$ cat config.mk
export PLATFORM = asap7
export DESIGN_NAME = systolic_seq_ctrl
export DESIGN_NICKNAME = d
export VERILOG_FILES = /design/src/rtl/systolic_seq_ctrl.sv
export SDC_FILE = /design/constraint.sdc
export NUM_CORES = 1
export LEC_CHECK = 0
export BUFFER_PORTS_ARGS = -buffer_cell BUFx2_ASAP7_75t_R
export CAP_MARGIN = 20
export CORE_ASPECT_RATIO = 0.5
export CORE_MARGIN = 1.5
export CORE_UTILIZATION = 55
export CORNER = TC
export CTS_CLUSTER_DIAMETER = 30
export DETAILED_ROUTE_END_ITERATION = 7
export GPL_ROUTABILITY_DRIVEN = 0
export PLACE_DENSITY_LB_ADDON = 0.05
export SETUP_SLACK_MARGIN = 40.0
export SYNTH_ARGS = -nofsm -noshare
export SYNTH_HDL_FRONTEND = slang
export SYNTH_SLANG_ARGS = --single-unit
$ cat constraint.sdc
# times in ps, capacitances in fF
create_clock -name clk_i -period 1214 [get_ports clk_i]
set_input_delay 242.8 -clock clk_i [delete_from_list [all_inputs] [get_ports clk_i]]
set_output_delay 242.8 -clock clk_i [all_outputs]
set_load 1 [all_outputs]
$ cat src/rtl/systolic_seq_ctrl.sv
// Job sequencer for a ROWS x COLS weight-stationary systolic array: loads the stationary
// A matrix, streams N skewed B vectors, drains the array and pulses done.
module systolic_seq_ctrl #(
   parameter int ROWS  = 4,
   parameter int COLS  = 4,
   parameter int VEC_W = 8
) (
   input  logic                       clk_i,
   input  logic                       rst_i,
   input  logic                       start_i,
   input  logic [VEC_W-1:0]           num_vec_i,
   output logic                       busy_o,
   output logic                       done_o,
   output logic [2*ROWS-1:0]          mux_o,
   output logic [ROWS-1:0]            add_zero_o,
   output logic                       w_rd_o,
   output logic [$clog2(ROWS)-1:0]    w_row_o,
   output logic [ROWS-1:0]            b_vld_o,
   output logic [VEC_W-1:0]           vec_idx_o,
   output logic [COLS-1:0]            out_vld_o
);

   localparam int RW   = $clog2(ROWS);
   // p must reach N_max+ROWS+COLS-2 without wrapping; CW adds headroom for window upper bounds
   localparam int PMAX = (2**VEC_W - 1) + ROWS + COLS - 2;
   localparam int PW   = $clog2(PMAX + 1);
   localparam int CW   = PW + 1;

   localparam logic [1:0] MUX_PASS = 2'd0;
   localparam logic [1:0] MUX_LOAD = 2'd1;
   localparam logic [1:0] MUX_PROC = 2'd2;

   localparam logic [1:0] S_IDLE = 2'd0;
   localparam logic [1:0] S_LOAD = 2'd1;
   localparam logic [1:0] S_PROC = 2'd2;
   localparam logic [1:0] S_DONE = 2'd3;

   logic [1:0]       state_q, state_d;
   logic [RW-1:0]    t_q, t_d;
   logic [PW-1:0]    p_q, p_d;
   logic [VEC_W-1:0] n_q, n_d;

   logic          in_load, in_proc, load_last, proc_last;
   logic [CW-1:0] p_ext, n_ext;

   assign in_load   = (state_q == S_LOAD);
   assign in_proc   = (state_q == S_PROC);
   assign load_last = (t_q == RW'(ROWS - 1));
   assign p_ext     = {1'b0, p_q};
   assign n_ext     = CW'(n_q);
   assign proc_last = (p_ext == n_ext + CW'(ROWS + COLS - 2));

   always_comb begin
      state_d = state_q;
      t_d     = t_q;
      p_d     = p_q;
      n_d     = n_q;
      case (state_q)
         S_IDLE: begin
            if (start_i) begin
               n_d     = num_vec_i;
               t_d     = '0;
               state_d = S_LOAD;
            end
         end
         S_LOAD: begin
            if (load_last) begin
               p_d     = '0;
               state_d = (n_q != '0) ? S_PROC : S_DONE;
            end else begin
               t_d = t_q + 1'b1;
            end
         end
         S_PROC: begin
            if (proc_last) begin
               state_d = S_DONE;
            end else begin
               p_d = p_q + 1'b1;
            end
         end
         default: begin
            state_d = S_IDLE;
         end
      endcase
   end

   always_ff @(posedge clk_i) begin
      if (rst_i) begin
         state_q <= S_IDLE;
         t_q     <= '0;
         p_q     <= '0;
         n_q     <= '0;
      end else begin
         state_q <= state_d;
         t_q     <= t_d;
         p_q     <= p_d;
         n_q     <= n_d;
      end
   end

   // Outputs are decoded purely from registered state so start_i never reaches them combinationally.
   always_comb begin
      busy_o     = (state_q != S_IDLE);
      done_o     = (state_q == S_DONE);
      w_rd_o     = in_load;
      w_row_o    = in_load ? (RW'(ROWS - 1) - t_q) : '0;
      add_zero_o = '0;
      add_zero_o[0] = in_proc;
      vec_idx_o  = (in_proc && (p_ext < n_ext)) ? p_q[VEC_W-1:0] : '0;
      mux_o      = '0;
      b_vld_o    = '0;
      out_vld_o  = '0;
      for (int r = 0; r < ROWS; r++) begin
         if (in_proc) begin
            mux_o[2*r +: 2] = MUX_PROC;
         end else if (in_load && load_last) begin
            mux_o[2*r +: 2] = MUX_LOAD;
         end else begin
            mux_o[2*r +: 2] = MUX_PASS;
         end
         // Row r sees vector k at p = k + r (left-edge skew)
         b_vld_o[r] = in_proc && (p_ext >= CW'(r)) && (p_ext < CW'(r) + n_ext);
      end
      for (int c = 0; c < COLS; c++) begin
         out_vld_o[c] = in_proc && (p_ext >= CW'(ROWS + c)) &&
                        (p_ext < CW'(ROWS + c) + n_ext);
      end
   end

endmodule

=== After elaboration in Yosys (flattened, before gate mapping) ===
Cells that the tools add are included.

* Add/subtract/negate cells: 10
* $mul: 0
* Divide/modulo/power cells: 0
* $lt $le $gt $ge: 15
* Equal/unequal tests: 10
* Shifts and indexed selects: 0
* Muxes and demuxes: 15
* Bitwise logic cells: 0
* Reductions and logical operators: 25

{| class="wikitable"
|+ Operators by type and width
! kind !! count
|-
| < comparator 9 bit || 7
|-
| adder 3 x 8 -> 9 bit (first input constant) || 4
|-
| >= comparator 9 x 3 -> 1 bit (second input constant) || 4
|-
| adder 2 x 8 -> 9 bit (first input constant) || 2
|-
| >= comparator 9 x 2 -> 1 bit (second input constant) || 2
|-
| two-way mux 9 bit || 2
|-
| case mux 9 bit (2 select lines) || 1
|-
| logical AND 1 bit || 16
|-
| two-way mux 2 bit || 7
|-
| equality test 9 x 10 -> 1 bit || 1
|-
| adder 1 x 8 -> 9 bit (first input constant) || 1
|-
| adder 9 x 1 -> 9 bit (second input constant) || 1
|-
| >= comparator 9 x 1 -> 1 bit (second input constant) || 1
|-
| < comparator 9 x 8 -> 1 bit || 1
|-
| AND reduction 3 bit || 3
|-
| two-way mux 8 bit || 1
|-
| nonzero test 8 bit || 1
|-
| equality test 2 bit (second input constant) || 3
|-
| != test 2 bit (second input constant) || 3
|-
| case mux 2 bit (3 select lines) || 1
|-
| nonzero test 2 bit || 3
|-
| != test 2 x 1 -> 1 bit (second input constant) || 2
|-
| case mux 2 bit (2 select lines) || 1
|-
| adder 2 x 1 -> 2 bit (second input constant) || 1
|-
| 5 further kinds || 6
|}

* Register bits: 21
* Bits in latches: 0
* RAM bits: 0
* Memory bits (read-only): 0
* Bits of input ports: 11
* Output and inout port bits: 33
* Word-level logic and storage cells: 79
* Memories: 0

=== Longest topological paths before layout ===
Gate-level depths: netlist of run 1.

* Depth after elaboration: 4
* Depth in mapped cells: 10
* Mapped depth without buffers: 8

=== Least setup slack after synthesis of run 1 ===
Ideal clock, no wire load.

* Path type: flip-flop to output port
* From: reg n_q[2]
* To: out out_vld_o[2]
* Arrival time: 338.7 ps
* Required time: 971.2 ps
* Slack: 632.5 ps
* Cell stages (with the launch flop): 10
* Buffers on the path: 1
* Cells stage by stage: DFFHQNx1 BUFx2 AND4x1 NAND2x1 OA211x2 OR3x1 AO22x1 OA211x2 OA211x2 OA31x2

* Word-level cells in the longest chain between the ends: 3

{| class="wikitable"
|+ Ends and longest elaborated chain
! what !! RTL line !! RTL
|-
| start: declaration || 41 || <nowiki>logic [VEC_W-1:0] n_q, n_d;</nowiki>
|-
| start signal: assignment || 97 || <nowiki>n_q <= n_d;</nowiki>
|-
| adder 3 x 8 -> 9 bit || 126 || <nowiki>(p_ext < CW'(ROWS + c) + n_ext);</nowiki>
|-
| < comparator 9 bit || 126 ||
|-
| logical AND 1 bit || 125 || <nowiki>out_vld_o[c] = in_proc && (p_ext >= CW'(ROWS + c)) &&</nowiki>
|-
| end: declaration || 20 || <nowiki>output logic [COLS-1:0] out_vld_o</nowiki>
|}

No other way between the ends.

=== Final worst setup path of run 1 ===
Same ends and word-level chain as after synthesis.

==> impl_metrics.sql, run 1 <==
INSERT INTO impl_metrics (metric_group, metric, value, unit) VALUES
('place', 'placed_cells', '516', ''),
('global_route', 'number_of_global_route_vias_before_repair', '3805', ''),
('global_route', 'grt_use_m4', '3.09', '%'),
('cts', 'cts_tree', 'done', ''),
('global_route', 'grt_pass1_wl', '1990', 'um'),
('cells_and_area', 'fin_nets', '484', ''),
('floorplanning', 'placementRows', '24', ''),
('timing', 'timing.hold.ws', '82.5', 'ps'),
('floorplanning', 'floorplan.die_area', '162', 'um^2'),
('routing', 'routed_wl', '1300', 'um'),
('cells_and_area', 'count_of_inserted_antenna_diode_cells', '0', ''),
('cts', 'root_buffer', 'BUFx4', ''),
('cts', 'cts_setup_buffers', '0', ''),
('power', 'p_per_area', '1370', 'nW/um^2'),
('timing', 'worst_slew_pin_slew', '191', 'ps'),
('timing', 'achievable-frequency', '1290', 'MHz'),
('global_route', 'largest_net_degree_at_the_start_of_global_routing', '24', ''),
('cts', 'cts_made_buffers', '3', ''),
('global_route', 'globalRouteTotalUtil', '9.25', '%'),
('cells_and_area', 'most_common_cell_after_layout_fill_and_taps_aside', 'AO21x1', ''),
('place', 'hpwl', '986', 'um'),
('synthesis', 'synth_cell_types', '39', ''),
('worst_setup_path', 'kind_of_launch_point_of_the_worst_setup_path', 'flip-flop', ''),
('timing', 'worst_slew_margin_relative_to_its_limit', '40.4', '%'),
('global_route', 'grtUsagem2', '24.3', '%'),
('timing', 'fin_ws', '441', 'ps'),
('place', 'total_cell_area_at_the_placement_stage', '50.9', 'um^2'),
('worst_setup_path', 'worst-endpoint-required', '971', 'ps'),
('timing', 'timing.final.max_slew_violations', '0', ''),
('power', 'clockPowerShare', '17.0', '%'),
('synthesis', 'synth_area_per_cell', '0.106', 'um^2'),
('routing', 'route.detailed.vias_per_inst', '8.62', ''),
('floorplanning', 'floorplan.die.width', '16.6', 'um'),
('timing', 'grt_setup_unrepaired', 'no', ''),
('power', 'power_frac_comb', '44.2', '%'),
('floorplanning', 'initial_core_util', '57.8', '%'),
('synthesis', 'synth-main-ff-cell', 'DFFHQNx1', ''),
('cts', 'cts_hold_buffers', '0', ''),
('place', 'place.port_buffers', '40', ''),
('cts', 'ctsLongestPathBuffers', '2', ''),
('power', 'power_leakage', '51.5', 'nW'),
('global_route', 'grt_most_used_layer', 'M2', ''),
('floorplanning', 'num_io_pins', '44', ''),
('place', 'dpl_worst_slack', '510', 'ps'),
('cts', 'clk_pin_slew_worst_setup_hold_paths', '24', 'ps'),
('synthesis', 'synth_largest_area_cell', 'DFFHQNx1', ''),
('global_route', 'gr-usage-m3', '16.5', '%'),
('worst_setup_path', 'critPathKind', 'flip-flop to output pin', ''),
('cells_and_area', 'synthToLayoutAreaGrowth', '1.01', '%'),
('cells_and_area', 'post_route_cells_drive_above_1_share', '38.8', '%'),
('cts', 'cts-htree-levels', '1', ''),
('synthesis', 'synth_warnings', '1', ''),
('cells_and_area', 'fillcell_total', '486', ''),
('power', 'total_switching_power', '0.0257', 'mW'),
('routing', 'drt_first_iter_violations', '130', ''),
('worst_setup_path', 'timing.rr.start', 'n_q[2]', ''),
('routing', 'postRouteAntennaNets', '0', ''),
('synthesis', 'yosysTopAreaCellShare', '12.1', '%'),
('outcome', 'status', 'finished clean', ''),
('worst_hold_path', 'hold_path.startpoint', 't_q[0]', ''),
('floorplanning', 'fp.dieH', '9.79', 'um'),
('timing', 'setup_total_negative_slack', '0', 'ps'),
('cells_and_area', 'layout.cell_area.non_filler', '51.2', 'um^2'),
('power', 'switching_share', '36.6', '%'),
('synthesis', 'async_reset_ff_share', '0', '%'),
('synthesis', 'post_synth_inst_count', '480', ''),
('timing', 'finalSetupViolations', '0', ''),
('timing', 'hold_viol', '0', ''),
('worst_setup_path', 'worstSetupEndpointType', 'output pin', ''),
('worst_hold_path', 'min-delay-path-class', 'flip-flop to flip-flop', ''),
('cells_and_area', 'most-common-layout-cells', 'AO21x1 (45), OR3x1 (44), BUFx2 (41), INVx1 (34), NAND2x1 (33)', '');
==> worst max-delay path: stages (launching register included) <==
cell	delay [ps]
DFFHQNx1	125
AOI211x1	112
NAND2x1	59
OA21x2	34
AO22x1	25
AO31x2	25
OR3x1	17
OA211x2	27
OA31x2	28
BUFx2	19
==> power groups by stage <==
| stage | registers [mW] | logic, mW | clock network (mW) |
|---|---|---|---|
| final | 0.0272 | 0.0311 | 0.0119 |
| after global routing | 0.0274 | 0.0321 | 0.0125 |
| after CTS | 0.0271 | 0.0308 | 0.0118 |
| after detailed placement | 0.0280 | 0.0307 | 0 |
| after global placement | 0.0278 | 0.0304 | 0 |
| after floorplan | 0.0238 | 0.0322 | 0 |
==> logic make-up after synthesis <==
logic type | count (synthesis) | share of synthesized area (%)
xor gates and xnor gates | 23 | 7.30
AOI/OAI and AO/OA | 155 | 34.6
and+or+nand+nor | 179 | 31.2
DFF | 21 | 12.1
other | 1 | 0.0862
buffers and inverters | 88 | 11.4
adders and majority gates | 13 | 3.36
==> layout make-up <==
cell class / instances / area (um^2) / share of cell area, %
Multi-Input combinational cell: 370 / 38.8 / 75.7
Sequential cell: 21 / 6.12 / 12.0
Timing Repair Buffer: 40 / 2.92 / 5.69
Inverter: 34 / 1.49 / 2.90
Tap cell: 48 / 1.40 / 2.73
Clock buffer: 4 / 0.379 / 0.740
Tie cell: 3 / 0.131 / 0.256
==> synthesized netlist by cell type (all sizes together) (3+ instances only) <==
cell type,n
OA22,3
MAJ,13
AOI21,10
AND4,4
INV,34
XOR2,3
DFFHQN,21
XNOR2,20
OAI21,11
OR3,44
AOI22,3
AO22,9
NAND2,33
AND3,22
BUF,54
OR2,18
AO32,7
OA211,27
NOR2,30
AO21,45
OA21,25
AND2,23
AO221,5
OR4,4
==> metal layers <==
metal	share of wire [%]	routed length [um]
M2	41	528
M3	44	569
M4	15	188
M5	0.69	9
M6	0	0
M7	0	0
==> per-stage QoR <==
stage               util (%)  power (mW)
finish                  58.3      0.0702
global placement        57.9      0.0583
floorplan                  -      0.0560
global route            58.3      0.0720
detailed placement      57.9      0.0587
CTS                     58.3      0.0697
==> worst paths after layout <==
| check | to | depth (start not counted) |
|---|---|---|
| worst max register to register | p_q[2] | 8 |
| worst min register to register | t_q[0] | 2 |
| worst max-delay path | out_vld_o[2] | 9 |
| worst min-delay path | t_q[0] | 2 |
==> registers in the layout, indices dropped and copies added (netlist names) <==
register	cells
state_q	2
n_q	8
t_q	2
p_q	9
No activity file was read; power rests on OpenSTA's default activity.
==> inputs of run 2 (changes only) <==
==> constraint.sdc (replaced) <==
# times in ps, capacitances in fF
create_clock -name clk_i -period 680 [get_ports clk_i]
set_input_delay 136 -clock clk_i [delete_from_list [all_inputs] [get_ports clk_i]]
set_output_delay 136 -clock clk_i [all_outputs]
set_load 1 [all_outputs]
==> impl_metrics.sql, run 2 (synthesis gave the netlist of run 1 again) <==
INSERT INTO impl_metrics (metric_group, metric, value, unit) VALUES
('cells_and_area', 'registers.top_by_ff_count', 'p_q', ''),
('cts', 'num_clock_sinks', '21', ''),
('worst_setup_path', 'regToRegEndpoint', 'p_q[8]', ''),
('cts', 'cts-resized-gates', '0', ''),
('floorplanning', 'placementRows', '24', ''),
('routing', 'detailroute.via_count', '4577', ''),
('routing', 'routed_wl', '1290', 'um'),
('global_route', 'largest_net_degree_at_the_start_of_global_routing', '24', ''),
('cells_and_area', 'reg_top3', 'p_q (9), n_q (8)', ''),
('cts', 'root_buffer', 'BUFx4', ''),
('timing', 'setup_total_negative_slack', '0', 'ps'),
('worst_setup_path', 'worst-endpoint-required', '544', 'ps'),
('timing', 'timing.hold.ws', '79.0', 'ps'),
('cells_and_area', 'post_route_cells_drive_above_1_share', '40.4', '%'),
('cells_and_area', 'count_of_inserted_antenna_diode_cells', '0', ''),
('cells_and_area', 'fillcell_total', '488', ''),
('cts', 'cts-htree-levels', '1', ''),
('cells_and_area', 'most-common-layout-cells', 'AO21x1 (45), OR3x1 (44), BUFx2 (40), INVx1 (34), NAND2x1 (33)', ''),
('timing', 'hold_viol', '0', ''),
('worst_setup_path', 'timing.rr.start', 'n_q[4]', ''),
('timing', 'fin_ws', '59.4', 'ps'),
('timing', 'grt_setup_unrepaired', 'no', ''),
('global_route', 'grt_pass1_wl', '2000', 'um'),
('power', 'max-vdd-ir-drop', '0.879', 'mV'),
('timing', 'finalSetupViolations', '0', ''),
('global_route', 'number_of_global_route_vias_before_repair', '3924', ''),
('timing', 'worst_slew_margin_relative_to_its_limit', '45.4', '%'),
('cts', 'cts_made_buffers', '3', ''),
('cells_and_area', 'most_common_cell_after_layout_fill_and_taps_aside', 'AO21x1', ''),
('worst_setup_path', 'timing.critical_path.from', 'n_q[4]', ''),
('cts', 'clk_pin_slew_worst_setup_hold_paths', '25', 'ps'),
('cts', 'clk-insertion-delay-late', '53', 'ps'),
('worst_setup_path', 'data_arrival_critical_path', '485', 'ps'),
('timing', 'finalClockSkew', '3.20', 'ps'),
('power', 'total_power', '0.132', 'mW'),
('floorplanning', 'num_io_pins', '44', ''),
('floorplanning', 'floorplan.die.width', '16.6', 'um'),
('worst_setup_path', 'series_of_cell_instances_along_the_critical_path', 'AOI211x1, NAND2x1, OA21x2, AO22x1, AO31x2, OR3x1, OA211x2, OA31x2, BUFx2', ''),
('worst_setup_path', 'critPathMaxStageDelay', '109', 'ps'),
('routing', 'postRouteAntennaNets', '0', ''),
('outcome', 'status', 'finished clean', ''),
('worst_setup_path', 'crit_end', 'out_vld_o[2]', ''),
('floorplanning', 'floorplan.die_area', '162', 'um^2'),
('cts', 'cts_hold_buffers', '0', ''),
('floorplanning', 'initial_core_util', '57.8', '%'),
('worst_setup_path', 'worst_r2r_path_depth', '8', ''),
('routing', 'drt_first_iter_violations', '121', ''),
('flow_run', 'maxCapViolCount', '0', ''),
('floorplanning', 'fp.dieH', '9.79', 'um'),
('place', 'dpl_worst_slack', '125', 'ps'),
('worst_setup_path', 'worstSetupEndpointType', 'output pin', ''),
('cts', 'cts_setup_buffers', '0', ''),
('routing', 'route.detailed.vias_per_inst', '8.59', ''),
('worst_hold_path', 'min-delay-path-class', 'flip-flop to flip-flop', ''),
('timing', 'achievable-frequency', '1610', 'MHz'),
('routing', 'drt-pass1-iter-count', '4', ''),
('cts', 'cts_tree', 'done', ''),
('global_route', 'globalRouteTotalUtil', '9.20', '%'),
('cells_and_area', 'synthToLayoutAreaGrowth', '3.51', '%'),
('timing', 'period_minus_slack', '621', 'ps'),
('place', 'hpwl', '997', 'um'),
('worst_setup_path', 'reg2reg_setup_slack', '193', 'ps'),
('power', 'power_leakage', '54.0', 'nW'),
('timing', 'final_min_period_over_clock_period', '91.3', '%'),
('worst_setup_path', 'timing.critical_path.slowest_stage_cell', 'DFFHQNx1', ''),
('routing', 'drc_errors', '0', ''),
('global_route', 'grt_overflow', '0', ''),
('cells_and_area', 'fin_nets', '497', ''),
('place', 'place.port_buffers', '40', ''),
('worst_setup_path', 'kind_of_launch_point_of_the_worst_setup_path', 'flip-flop', ''),
('timing', 'worst_slew_pin_slew', '175', 'ps'),
('worst_setup_path', 'critPathMaxFanout', '16', ''),
('worst_setup_path', 'critPathKind', 'flip-flop to output pin', ''),
('routing', 'drt-wirelength-per-cell', '2.41', 'um'),
('cells_and_area', 'largest_register_ffs', '9', ''),
('timing', 'timing.final.max_slew_violations', '0', ''),
('cts', 'ctsLongestPathBuffers', '2', ''),
('power', 'p_per_area', '2510', 'nW/um^2'),
('floorplanning', 'placeableCoreArea', '87.8', 'um^2');
run 2: per-stage QoR:
| step | utilization [%] | area [um^2] | instances |
|---|---|---|---|
| 3_3_place_gp | 59.2 | 52.0 | 529 |
| 2_1_floorplan | - | 50.8 | 482 |
| 3_5_place_dp | 59.2 | 52.0 | 529 |
| 6_report | 59.8 | 52.5 | 533 |
| 4_1_cts | 59.8 | 52.5 | 533 |
| 5_1_grt | 59.8 | 52.5 | 533 |
run 2: report_power, final:
group	leakage (nW)	internal [mW]	switching, mW
Sequential	4.67	0.0393	0.00648
Clock	0.665	0.0142	0.0121
Combinational	48.7	0.0319	0.0279
run 2: layout make-up:
cell class,count,area (um^2),share of cell area [%]
inverters,34,1.49,2.83
flip-flops and latches,21,6.12,11.7
clock buffers,4,0.510,0.972
multi-input cells,370,38.8,73.9
repair buffers,53,4.05,7.72
tie cells,3,0.131,0.250
well taps,48,1.40,2.67
run 2: how the worst min path moves through the flow:
stage / from / to / slack, ps / depth (start not counted)
final: t_q[0] / t_q[0] / 79 / 2
after floorplan: t_q[0] / t_q[0] / 76 / 2
after CTS: t_q[0] / t_q[0] / 79 / 2
after global routing: t_q[0] / t_q[0] / 80 / 2
after detailed placement: t_q[0] / t_q[0] / 79 / 2
after global placement: t_q[0] / t_q[0] / 78 / 2
run 2: critical path, delay by kind of cell, from the launching register on:
family,cells,cell delay (ps)
AO/OA/AOI/OAI,6,230
buffers and inverters,1,20
flip-flops,1,109
AND/OR/NAND/NOR,2,67
run 2: layer usage:
metal | track usage, % | share of wire, % | routed length [um]
M4 | 2.59 | 14 | 177
M3 | 16.8 | 44 | 563
M6 | 0 | 0.16 | 2
M7 | 0 | 0 | 0
M2 | 23.8 | 41 | 526
M5 | 1.21 | 1.3 | 17
